$ cat src/rtl/pipe_ctrl_pkg.sv
// Shared types and defaults for the pipeline hazard controller.
package pipe_ctrl_pkg;

  localparam int unsigned REG_W      = 4;
  localparam int unsigned MC_LAT_DEF = 4;
  localparam int unsigned CNT_W_DEF  = 16;

  typedef enum logic {
    RUN,
    MC_WAIT
  } state_e;

endpackage

$ cat src/rtl/sat_counter.sv
// Saturating up-counter with synchronous clear; clear wins over increment.
module sat_counter #(
  parameter int unsigned Width = 16
) (
  input  logic             clk,
  input  logic             rst_n,
  input  logic             inc,
  input  logic             clr,
  output logic [Width-1:0] cnt
);

  logic [Width-1:0] cnt_q, cnt_d;

  always_comb begin
    cnt_d = cnt_q;
    if (clr) begin
      cnt_d = '0;
    end else if (inc && (cnt_q != {Width{1'b1}})) begin
      cnt_d = cnt_q + 1'b1;
    end
  end

  always_ff @(posedge clk or negedge rst_n) begin
    if (!rst_n) begin
      cnt_q <= '0;
    end else begin
      cnt_q <= cnt_d;
    end
  end

  assign cnt = cnt_q;

endmodule

$ cat src/rtl/pipe_ctrl.sv
// Pipeline hazard controller: load-use stalls, branch flushes and multi-cycle
// execute holds, plus saturating stall/flush statistics.
module pipe_ctrl
  import pipe_ctrl_pkg::*;
#(
  parameter int unsigned MC_LAT = MC_LAT_DEF,
  parameter int unsigned CNT_W  = CNT_W_DEF
) (
  input  logic             clk,
  input  logic             rst_n,
  input  logic [REG_W-1:0] id_src1,
  input  logic [REG_W-1:0] id_src2,
  input  logic             id_use1,
  input  logic             id_use2,
  input  logic             ex_is_load,
  input  logic [REG_W-1:0] ex_dest,
  input  logic             ex_flush,
  input  logic             ex_multi,
  input  logic             stat_clr,
  output logic             pc_we,
  output logic             ifid_we,
  output logic             ifid_flush,
  output logic             idex_flush,
  output logic             ex_hold,
  output logic             busy,
  output logic [CNT_W-1:0] stall_cnt,
  output logic [CNT_W-1:0] flush_cnt
);

  // The first execute cycle is spent in RUN, so MC_WAIT covers MC_LAT-2 cycles.
  localparam logic [3:0] McLoad = 4'(MC_LAT - 2);

  state_e     state_q, state_d;
  logic [3:0] mc_cnt_q, mc_cnt_d;
  logic       lu;
  logic       flush_acc;

  assign lu = ex_is_load & ((id_use1 & (id_src1 == ex_dest)) |
                            (id_use2 & (id_src2 == ex_dest)));

  always_comb begin
    state_d    = state_q;
    mc_cnt_d   = mc_cnt_q;
    pc_we      = 1'b1;
    ifid_we    = 1'b1;
    ifid_flush = 1'b0;
    idex_flush = 1'b0;
    ex_hold    = 1'b0;
    busy       = 1'b0;
    flush_acc  = 1'b0;
    unique case (state_q)
      RUN: begin
        if (ex_flush) begin
          ifid_flush = 1'b1;
          idex_flush = 1'b1;
          flush_acc  = 1'b1;
        end else if (ex_multi) begin
          pc_we    = 1'b0;
          ifid_we  = 1'b0;
          ex_hold  = 1'b1;
          mc_cnt_d = McLoad;
          state_d  = MC_WAIT;
        end else if (lu) begin
          pc_we      = 1'b0;
          ifid_we    = 1'b0;
          idex_flush = 1'b1;
        end
      end
      MC_WAIT: begin
        pc_we   = 1'b0;
        ifid_we = 1'b0;
        ex_hold = 1'b1;
        busy    = 1'b1;
        if (mc_cnt_q == 4'd1) begin
          state_d = RUN;
        end else begin
          mc_cnt_d = mc_cnt_q - 4'd1;
        end
      end
      default: state_d = RUN;
    endcase
  end

  always_ff @(posedge clk or negedge rst_n) begin
    if (!rst_n) begin
      state_q  <= RUN;
      mc_cnt_q <= 4'd0;
    end else begin
      state_q  <= state_d;
      mc_cnt_q <= mc_cnt_d;
    end
  end

  sat_counter #(
    .Width(CNT_W)
  ) u_stall_cnt (
    .clk  (clk),
    .rst_n(rst_n),
    .inc  (~pc_we),
    .clr  (stat_clr),
    .cnt  (stall_cnt)
  );

  sat_counter #(
    .Width(CNT_W)
  ) u_flush_cnt (
    .clk  (clk),
    .rst_n(rst_n),
    .inc  (flush_acc),
    .clr  (stat_clr),
    .cnt  (flush_cnt)
  );

endmodule

$ cat config.mk
export PLATFORM = asap7
export DESIGN_NAME = pipe_ctrl
export DESIGN_NICKNAME = d
export VERILOG_FILES = /design/src/rtl/pipe_ctrl_pkg.sv /design/src/rtl/sat_counter.sv /design/src/rtl/pipe_ctrl.sv
export SDC_FILE = /design/constraint.sdc
export NUM_CORES = 1
export LEC_CHECK = 0
export ABC_AREA = 0
export CAP_MARGIN = 20
export CORE_MARGIN = 1
export CORE_UTILIZATION = 40
export CORNER = WC
export CTS_BUF_LIST = BUFx8_ASAP7_75t_R BUFx16f_ASAP7_75t_R
export DETAILED_ROUTE_END_ITERATION = 10
export DONT_BUFFER_PORTS = 1
export GPL_TIMING_DRIVEN = 1
export HOLD_SLACK_MARGIN = 3.0
export PLACE_DENSITY_LB_ADDON = 0.2
export RECOVER_POWER = 50
export SYNTH_ARGS = -nofsm -noshare
export SYNTH_HDL_FRONTEND = slang
export SYNTH_SLANG_ARGS = --single-unit
$ cat constraint.sdc
# times in ps, capacitances in fF
create_clock -name clk -period 630 [get_ports clk]
set_input_delay 63 -clock clk [delete_from_list [all_inputs] [get_ports clk]]
set_output_delay 63 -clock clk [all_outputs]
set_load 10 [all_outputs]
Word level (Yosys, flattened, before mapping):

Index checks and enable logic that the tools add are counted.

* equality and inequality tests: 8
* add/sub/neg operators: 3
* multiplexer cells: 24
* bitwise operators: 6
* reductions and logical operators: 5

Operators with widths (number)
* 16-bit two-way mux: 4
* 16-bit by 1-bit adder with 16-bit output, second input constant: 2
* 16-bit inequality test, second input constant: 2
* 1-bit two-way mux: 13
* 4-bit two-way mux: 3
* 4-bit equality test: 2
* 4-bit one-hot mux with 2 select lines: 1
* 2-bit inequality test, second input constant: 3
* 1-bit one-hot mux with 2 select lines: 3
* 4-bit by 1-bit equality test with 1-bit output, second input constant: 1
* 2-bit nonzero test: 2
* 4-bit by 1-bit subtractor with 4-bit output, second input constant: 1
* 1-bit AND: 3
* 3-bit AND reduction: 1
* 1-bit logical AND: 2
* 1-bit NOT: 2
* 1-bit OR: 1

* input bits: 20
* flip-flop bits (word level): 37
* output and inout bits: 38

Depth between registers and ports, before layout:

Gate-level depths: netlist of run 1.

* depth in word-level cells: 12
* gate-level depth with buffers: 8
* mapped depth without buffers: 6

Hierarchy:

Synthesis of run 1 repeated with hierarchy kept, for this count alone.

* cells, all modules: 236
* area total of the unflattened synthesis: 31.843 um^2

Modules (own cells, without submodules)
* sat_counter: cells an instance 94, times used 2, area each 12.758 um^2
* pipe_ctrl: cells an instance 48, times used 1, area each 6.328 um^2

Worst setup path after synthesis of run 1:

OpenSTA, ideal clock, no wires.

* kind: register to register
* from: register u_stall_cnt.cnt_q[0], in the netlist u_stall_cnt.cnt[0]
* to: register u_stall_cnt.cnt_q[13], in the netlist u_stall_cnt.cnt[13]
* required time: 596.7 ps
* slack: 62.9 ps
* data arrival time: 533.9 ps
* setup time: 33.3 ps
* buffers on the path: 2
* stages on the path, launching flop included: 9
* clock period less this slack: 567.1 ps
* cells stage by stage: DFFASRHQNx1 > OR3x1 > OR5x1 > OR4x1 > OA22x2 > BUFx6f > INVx1 > OA211x2 > BUFx2

* cells in the longest elaborated chain, start to end: 3
* elaborated cells between the ends (all ways): 6

Ends and longest elaborated chain
* from (decl): RTL line sat_counter.sv:12 `logic [Width-1:0] cnt_q, cnt_d;`
* from (signal assigned): RTL line sat_counter.sv:27 `cnt_q <= cnt_d;`
* 16-bit by 1-bit adder with 16-bit output / 16-bit inequality test (equally long branches): RTL line sat_counter.sv:19, sat_counter.sv:18
* 16-bit two-way mux / 1-bit logical AND (equally long branches): RTL line sat_counter.sv:18 `end else if (inc && (cnt_q != {Width{1'b1}})) begin`
* 16-bit two-way mux / 2-bit nonzero test (equally long branches)

Several ways; a longest one is shown, not always the timed one. The select of a mux whose other input is x is not followed.
A chain may end at the register's enable or synchronous reset.

Worst setup path in the final report of run 1:

* from: register u_stall_cnt.cnt_q[0], in the netlist u_stall_cnt.cnt[0]
* to: register u_stall_cnt.cnt_q[8], in the netlist u_stall_cnt.cnt[8]

The elaborated chain is that of the path after synthesis.

==> results of run 1 <==
[routing by layer]
layer,vias to the layer above,wire (microns),GRT usage
M7,-,0,0
M2,1182,227,0.1366
M5,0,29,0.02195
M1,833,-,-
M6,0,0,0
M4,34,65,0.03039
M3,120,284,0.1213
[sequential cells by signal (all words and copies together), names as in the netlist]
name	count
mc_cnt_q	4
u_stall_cnt.cnt	16
state_q	1
u_flush_cnt.cnt	16
[through the flow]
step                      total power, uW  std cells  area (sq um)  utilization
final                               142.3        345         36.00       0.4676
after global routing                148.0        345         36.00       0.4676
after CTS                           143.8        345         36.07       0.4686
after detailed placement            102.3        334         34.77       0.4517
after global placement              102.1        334         34.77       0.4517
after floorplan                     99.85        281         33.84            -
[synthesized netlist by cell type (all sizes together)]
| master | n |
|---|---|
| AOI211 | 1 |
| OAI22 | 1 |
| AO22 | 1 |
| OR4 | 10 |
| NOR2 | 11 |
| OR3 | 11 |
| AOI22 | 1 |
| XNOR2 | 5 |
| OR2 | 3 |
| TIEHI | 1 |
| AO21 | 16 |
| AND3 | 18 |
| OR5 | 6 |
| OA21 | 5 |
| NAND3 | 1 |
| OAI21 | 4 |
| OA22 | 1 |
| AND4 | 1 |
| INV | 48 |
| OA211 | 9 |
| AOI21 | 5 |
| XOR2 | 8 |
| AND2 | 7 |
| AO32 | 1 |
| DFFASRHQN | 37 |
| NAND2 | 17 |
| BUF | 16 |
[where the power goes]
group          leakage (uW)  switching (uW)  internal (uW)
combinational         0.249            36.1           16.8
clock                0.0176            17.8           21.8
sequential           0.0708            7.08           42.3
total                 0.337            61.0           80.9
[placed cells by master (no fill, tap or decap)]
master,count
OAI22x1,1
BUFx2,8
AND3x1,18
NAND3x1,1
OAI21x1,4
AOI22x1,1
AO21x1,16
XNOR2x2,5
DFFASRHQNx1,37
AO22x1,1
AO32x1,1
AND4x1,1
OA211x2,9
NAND2x1,17
INVx1,51
XOR2x2,8
BUFx8,5
TIEHIx1,37
OA21x2,5
OR2x2,3
OR5x1,6
OA22x2,1
AND2x2,7
OR3x1,11
NOR2x1,11
AOI21x1,5
OR4x1,10
AOI211x1,1
[final timing paths]
check,end,slack [ps]
worst max register to register,u_stall_cnt.cnt[8],47
worst min register to register,u_stall_cnt.cnt[4],91
min in group asynchronous,u_flush_cnt.cnt[6],70
max in group asynchronous,u_stall_cnt.cnt[3],511
worst max-delay path,u_stall_cnt.cnt[8],47
worst min-delay path,u_flush_cnt.cnt[14],6
[cells by family (layout without fill, tap and decap cells)]
family / count (synthesis) / count (layout) / synth area share
other cells: 1 / 37 / 0.001356
compound gates: 45 / 45 / 0.1509
xor+xnor: 13 / 13 / 0.06462
simple gates: 85 / 85 / 0.2431
buf+inv: 64 / 64 / 0.1053
flops: 37 / 37 / 0.4347
[cell type report]
type,instances,area (sq um),area share
clock inverter,3,0.1312,0.003645
timing repair buffer,8,0.5832,0.01620
tap,64,1.866,0.05184
sequential,37,14.03,0.3896
inverter,48,2.100,0.05832
multi-input combinational,143,14.80,0.4111
clock buffer,5,0.8748,0.02430
tie,37,1.618,0.04496
==> impl_metrics.yaml, run 1 <==
outcome:
  status: "finished clean"
yosys:
  yosys_warnings: 1
  avgSynthCellArea_sq_um: 0.1317
  yosysUniqueCellTypes: 29
  synthesis.area_sq_um: 32.27
  synth_top_area_share: 0.4347
  synth-seq-cells: 37
  synthTopCellsByArea: "DFFASRHQNx1 43%, INVx1 6.5%, AND3x1 4.9%"
  syn_inst: 245
  yosysTopAreaCell: "DFFASRHQNx1"
  yosysSeqAreaShare: 0.4347
cts:
  clock_latency_ps: 67
  clock-sinks: 37
  cts_max_level: 2
  postCtsSetupRepairBufs: 0
  holdBufCountCts: 3
  numCtsBuffers: 5
  clockBufferDepth: 2
  cts_tree: "done"
  path_clk_slew_ps: 22
  clockRootBuffer: "BUFx8"
floorplanning:
  coreArea_sq_um: 76.98
  die_h_microns: 10.98
  dieWidth_microns: 10.98
  fp-row-count: 32
  start_util: 0.4191
  die_area_sq_um: 120.6
  io_pins: 58
global_routing:
  grt_max_degree: 38
  gr-usage-all-layers: 0.06306
  grt_pass1_vias: 2041
  overflow: 0
  grt_pass1_wl_microns: 984
min_path:
  min_path_cells: 2
  worstHoldStart: "stat_clr"
  hold_path.class: "in -> reg"
setup_path:
  cp-startpoint: "u_stall_cnt.cnt[0]"
  ff2ff_path_depth: 6
  crit_chain: "OR3x1 -> OR5x1 -> OR4x1 -> OA22x2 -> INVx1 -> OA211x2"
  path_buf_inv: 1
  slowest_stage: "DFFASRHQNx1"
  crit_family: "simple AND/OR/NAND/NOR gates"
  path_class: "reg -> reg"
  path_max_fanout: 21
  critPathRequiredTime_ps: 667
  slowest_delay_ps: 112
  endpoint_kind: "flop"
  startpoint_type: "flop"
  path_depth: 6
  reg2reg_from: "u_stall_cnt.cnt[0]"
  crit_arrival_ps: 620
job:
  maxCapViolations: 0
layout:
  syn_to_final_growth_pct: 11.57
  diodes: 0
  fin_nets: 300
  fillers: 429
  final_layout_size_suffix_gt1_frac: 0.1815
routing:
  wl_microns: 607
  firstDrtPassIters: 3
  drc: 0
  drtAntennaViolNets: 0
  avgRoutedWirePerCell_microns: 1.759
  viasPerCell: 6.287
  routed-via-count: 2169
  first_iter_violations: 42
sta:
  slew_viol_final: 0
  hold_ws_ps: 5.871
  rsz0062_at_grt: "false"
  max_freq_ghz: 1.716
  finClkSkew_ps: 3.411
  worst_pin_slew_ps: 248.8
  setup_violations: 0
  min_period_ps: 582.8
  setup_tns_ps: 0
  fin_ws_ps: 47.17
  maxSlewHeadroom: 0.2226
  hold_viol_final: 0
  period_share: 0.9251
placed_design:
  io_buffers: 0
  gp_congestion: 0.5255
  pre_cts_slack_ps: 45.39
  dp_hpwl_microns: 462.3
power:
  p_per_area_mw_per_mm2: 3953
  irDropWorstVdd_mv: 0.9144
  leakage_uw: 0.3370
Power figures use the tool's default switching activity.
==> run 2: changes to the inputs <==
--- a/config.mk
+++ b/config.mk
@@ -5,7 +5,7 @@
 export SDC_FILE = /design/constraint.sdc
 export NUM_CORES = 1
 export LEC_CHECK = 0
-export ABC_AREA = 0
+export ABC_AREA = 1
 export CAP_MARGIN = 20
 export CORE_MARGIN = 1
 export CORE_UTILIZATION = 40
==> impl_metrics.yaml, run 2 <==
floorplanning:
  io_pins: 58
  die_area_sq_um: 147.1
  coreArea_sq_um: 100.9
  die_h_microns: 12.13
  start_util: 0.4069
  dieWidth_microns: 12.13
  fp-row-count: 37
layout:
  layout_commonest_cell: "NAND2x1"
  syn_to_final_growth_pct: 14.10
  final_area_sq_um: 46.83
  fin_nets: 382
  fin_cells: 437
  diodes: 0
  mostFrequentLayoutCells: "49 x NAND2x1, 46 x INVx1, 37 x DFFASRHQNx1, 37 x TIEHIx1, 35 x NOR2x1"
  final_layout_size_suffix_gt1_frac: 0.2176
sta:
  worst_pin_slew_ps: 257.1
  hold_viol_final: 0
  setup_violations: 0
  fin_ws_ps: 74.82
  maxSlewHeadroom: 0.1967
  period_share: 0.8812
  rsz0062_at_grt: "false"
  finClkSkew_ps: 4.350
  min_period_ps: 555.2
  max_freq_ghz: 1.801
  setup_tns_ps: 0
  hold_ws_ps: 12.24
  slew_viol_final: 0
setup_path:
  crit_chain: "INVx3 -> NAND2x2 -> NOR2x2 -> NAND3x2 -> INVx3 -> NAND2x2 -> NOR2x2 -> INVx5 -> AOI21x1 -> NAND2x1 -> NAND2x1"
  cp-startpoint: "u_stall_cnt.cnt[1]"
  critPathRequiredTime_ps: 668
  path_max_fanout: 9
  slowest_delay_ps: 113
  path_class: "reg -> reg"
  slowest_stage: "DFFASRHQNx1"
  reg2reg_from: "u_stall_cnt.cnt[1]"
  startpoint_type: "flop"
  endpoint_kind: "flop"
  crit_arrival_ps: 593
power:
  p_switching_uw: 71.17
  p_seq_frac: 0.296
  combinationalPowerShare: 0.425
  power.internal_uw: 89.40
  switching_share: 0.4420
  leakage_uw: 0.4649
  irDropWorstVdd_mv: 1.229
  p_per_area_mw_per_mm2: 3439
  p_clk_frac: 0.279
yosys:
  synth-seq-cells: 37
  yosysSeqAreaShare: 0.3417
  synthesis.area_sq_um: 41.04
  yosysMostFrequentCell: "NAND2x1"
  ys.flop_type: "DFFASRHQNx1"
  synth_top_area_share: 0.3417
  yosys_warnings: 1
  async_flop_share: 1.000
  synthTopCellsByArea: "DFFASRHQNx1 34%, NAND2x1 10%, XOR2x2 8.6%"
  yosysTopAreaCell: "DFFASRHQNx1"
  synthTopCellsByCount: "49 x NAND2x1, 44 x INVx1, 37 x DFFASRHQNx1"
  avgSynthCellArea_sq_um: 0.1328
  syn_inst: 309
  yosysUniqueCellTypes: 27
routing:
  avgRoutedWirePerCell_microns: 1.654
  first_iter_violations: 16
  routed-via-count: 2587
  drc: 0
  wl_m2_microns: 265
  m3_length_microns: 353
  wl_microns: 723
  viasPerCell: 5.920
  wl_m4_microns: 66
  drtAntennaViolNets: 0
  firstDrtPassIters: 2
placed_design:
  dpl_cell_area_sq_um: 45.46
  io_buffers: 0
  pre_cts_slack_ps: 68.71
  dp_hpwl_microns: 565.9
  gp_congestion: 0.5135
  dpl.cell_count: 426
cts:
  clock_latency_ps: 68
  clockBufferDepth: 2
  clockRootBuffer: "BUFx8"
  cts_tree: "done"
  path_clk_slew_ps: 24
  cts_max_level: 2
  numCtsBuffers: 5
  clock-sinks: 37
global_routing:
  gr-usage-all-layers: 0.06161
  grt_pass1_vias: 2561
  grt_pass1_wl_microns: 1186
  overflow: 0
  grt_max_degree: 38
outcome:
  status: "finished clean"
job:
  maxCapViolations: 0
min_path:
  worstHoldStart: "stat_clr"
  hold_path.class: "in -> reg"
run 2: changes by cell type after synthesis, moves of 10 or more:
cell     change
NAND2x1     +32
NOR2x1      +24
OAI21x1     +22
AOI21x1     +18
XOR2x2      +14
AO21x1      -11
AND3x1      -10
OR3x1       -10
OR4x1       -10
run 2: final timing paths:
path | endpoint | slack, ps | cells after the start
min reg2reg | u_flush_cnt.cnt[14] | 81 | 1
min in group asynchronous | u_stall_cnt.cnt[13] | 70 | 2
max in group asynchronous | u_flush_cnt.cnt[2] | 507 | 2
max | u_stall_cnt.cnt[10] | 75 | 11
max reg2reg | u_stall_cnt.cnt[10] | 75 | 11
min | u_stall_cnt.cnt[13] | 12 | 3
run 2: per-stage QoR:
step           utilization  total power, uW
2_1_floorplan            -            110.0
3_3_place_gp        0.4506            115.1
3_5_place_dp        0.4506            115.7
4_1_cts             0.4651            163.2
5_1_grt             0.4642            167.6
6_report            0.4642            161.0
run 2: logic make-up after synthesis:
group	Yosys count	synth area share
AOI/OAI and AO/OA	58	0.1606
and+or+nand+nor	126	0.3151
buffers and inverters	60	0.07602
DFF	37	0.3417
other	1	0.001066
xor gates and xnor gates	27	0.1055
run 2: power groups by stage:
stage / combinational [uW] / clock [uW] / sequential [uW]
final: 68.4 / 45.0 / 47.7
after global routing: 71.4 / 48.1 / 48.1
after CTS: 69.2 / 46.2 / 47.7
after detailed placement: 67.1 / 0 / 48.6
after global placement: 66.7 / 0 / 48.4
after floorplan: 62.2 / 0 / 47.8
run 2: cell type report:
class	instances	area, sq um
Fill cell	531	54.05
Multi-Input combinational cell	211	23.85
Sequential cell	37	14.03
Clock buffer	6	1.050
Timing Repair Buffer	20	1.648
Inverter	50	2.362
Tie cell	37	1.618
Clock inverter	2	0.1166
Tap cell	74	2.158
run 2: repair_timing:
item / in CTS / in global routing
hold endpoints to repair: 48 / 0
setup buffers: 0 / 0
hold buffers: 3 / 0
run 2: per-layer routing:
layer	GRT usage	share of wire	vias up
M1	-	-	1021
M2	0.1271	0.37	1420
M3	0.1258	0.49	103
M4	0.03064	0.091	43
M5	0.01862	0.053	0
M6	0	0	0
M7	0	0	-
run 2: worst max-delay path, delay by kind of cell, from the launching register on:
family / cells / cell delay (ps)
and+or+nand+nor: 7 / 222
buffers and inverters: 3 / 114
DFF: 1 / 113
AOI/OAI and AO/OA: 1 / 70
==> run 3: changes to the inputs <==
--- a/config.mk
+++ b/config.mk
@@ -7,6 +7,7 @@
 export LEC_CHECK = 0
 export ABC_AREA = 1
 export CAP_MARGIN = 20
+export CORE_ASPECT_RATIO = 0.75
 export CORE_MARGIN = 1
 export CORE_UTILIZATION = 40
 export CORNER = WC
@@ -16,7 +17,6 @@
 export GPL_TIMING_DRIVEN = 1
 export HOLD_SLACK_MARGIN = 3.0
 export PLACE_DENSITY_LB_ADDON = 0.2
-export RECOVER_POWER = 50
 export SYNTH_ARGS = -nofsm -noshare
 export SYNTH_HDL_FRONTEND = slang
 export SYNTH_SLANG_ARGS = --single-unit
==> constraint.sdc (replaced) <==
# times in ps, capacitances in fF
create_clock -name clk -period 502 [get_ports clk]
set_input_delay 50.2 -clock clk [delete_from_list [all_inputs] [get_ports clk]]
set_output_delay 50.2 -clock clk [all_outputs]
set_load 10 [all_outputs]
==> impl_metrics.yaml, run 3 (synthesis gave the netlist of run 2 again) <==
sta:
  period_share: 0.9586
  hold_viol_final: 0
  maxSlewHeadroom: 0.4265
  min_period_ps: 481.2
  fin_ws_ps: 20.80
  setup_tns_ps: 0
  worst_pin_slew_ps: 183.5
  rsz0062_at_grt: "false"
  slew_viol_final: 0
  setup_violations: 0
  max_freq_ghz: 2.078
  finClkSkew_ps: 3.260
routing:
  viasPerCell: 6.057
  avgRoutedWirePerCell_microns: 1.659
  drtAntennaViolNets: 0
  firstDrtPassIters: 4
  first_iter_violations: 40
  drc: 0
  wl_microns: 753
  routed-via-count: 2750
setup_path:
  startpoint_type: "flop"
  r2r_setup_slack_ps: 21
  endpoint_kind: "flop"
  critPathRequiredTime_ps: 543
  cp-startpoint: "u_stall_cnt.cnt[0]"
  path_max_fanout: 8
  crit_arrival_ps: 522
  reg2reg_from: "u_stall_cnt.cnt[0]"
  path_class: "reg -> reg"
power:
  p_per_area_mw_per_mm2: 4139
  p_switching_uw: 90.55
  irDropWorstVdd_mv: 1.616
  p_clk_frac: 0.252
  leakage_uw: 0.5162
  switching_share: 0.4497
  finalPower_uw: 201.4
  p_seq_frac: 0.296
  combinationalPowerShare: 0.453
  power.internal_uw: 110.3
layout:
  final_area_sq_um: 48.65
  final_layout_size_suffix_gt1_frac: 0.2795
  syn_to_final_growth_pct: 18.54
  layout_commonest_cell: "NAND2x1"
  fin_nets: 409
  mostFrequentLayoutCells: "48 x NAND2x1, 45 x INVx1, 42 x BUFx2, 37 x DFFASRHQNx1, 37 x TIEHIx1"
  diodes: 0
min_path:
  hold_path.class: "in -> reg"
  worstHoldStart: "stat_clr"
cts:
  clockBufferDepth: 2
  path_clk_slew_ps: 23
  cts_tree: "done"
  clock-sinks: 37
  clockRootBuffer: "BUFx8"
  numCtsBuffers: 5
  cts_max_level: 2
  clock_latency_ps: 67
floorplanning:
  dieWidth_microns: 13.70
  start_util: 0.4073
  die_h_microns: 10.77
  coreArea_sq_um: 100.8
  die_area_sq_um: 147.5
  fp-row-count: 32
  io_pins: 58
placed_design:
  dp_hpwl_microns: 583.3
  gp_congestion: 0.5358
  io_buffers: 0
  dpl_cell_area_sq_um: 46.57
  pre_cts_slack_ps: -1.898
global_routing:
  grt_max_degree: 38
  grt_pass1_vias: 2567
  grt_pass1_wl_microns: 1218
  overflow: 0
  gr-usage-all-layers: 0.06464
outcome:
  status: "finished clean"
job:
  maxCapViolations: 0
==> run 3: power by group through the flow <==
stage,registers [uW],logic (uW),clock network [uW]
2_1_floorplan,60.3,78.6,0
4_1_cts,59.5,88.4,51.7
5_1_grt,60.1,95.3,54.0
3_5_place_dp,60.4,85.6,0
6_report,59.5,91.1,50.7
3_3_place_gp,60.5,85.0,0
==> run 3: final timing paths <==
path | to | cells past startpoint
max | u_stall_cnt.cnt[11] | 12
min | u_stall_cnt.cnt[0] | 3
max reg2reg | u_stall_cnt.cnt[11] | 12
min reg2reg | u_flush_cnt.cnt[14] | 1
max in group asynchronous | mc_cnt_q[2] | 2
min in group asynchronous | u_flush_cnt.cnt[3] | 2
==> run 3: cell type report <==
class / count / area (sq um)
fillers: 548 / 52.12
tie cells: 37 / 1.618
flip-flops and latches: 37 / 14.03
clock inverters: 3 / 0.1312
clock buffers: 5 / 0.8748
inverters: 50 / 2.435
repair buffers: 47 / 3.732
multi-input cells: 211 / 23.97
well taps: 64 / 1.866
==> run 3: what timing repair did <==
item	in CTS	in global routing
endpoints found under the setup margin	2	14
pin swaps	0	3
hold buffers	3	1
hold endpoints to repair	50	1
setup buffers	0	5
==> run 3: worst max-delay path, stage by stage, from the launching register on <==
cell and delay [ps]:
DFFASRHQNx1 117, INVx4 23, NAND2x2 23, NOR2x2 32
NAND3x2 29, INVx3 22, NAND2x2 22, NOR2x2 40
INVx5 33, AOI21x1 32, BUFx6f 38, NAND2x1 17
NAND2x1 21
==> run 3: layer usage <==
layer,wire [microns],global-route usage,vias up,share of wire
M1,-,-,1075,-
M2,327,0.1493,1512,0.43
M3,318,0.1167,124,0.42
M4,70,0.03315,39,0.093
M5,36,0.01734,0,0.048
M6,0,0,0,0
M7,0,0,-,0
==> run 3: per-stage QoR <==
stage	hold WS, ps	instances	utilization
after floorplan	21.95	345	-
after global placement	22.85	437	0.4621
after detailed placement	22.72	437	0.4621
after CTS	3.308	448	0.4751
after global routing	3.308	454	0.4828
final	3.182	454	0.4828
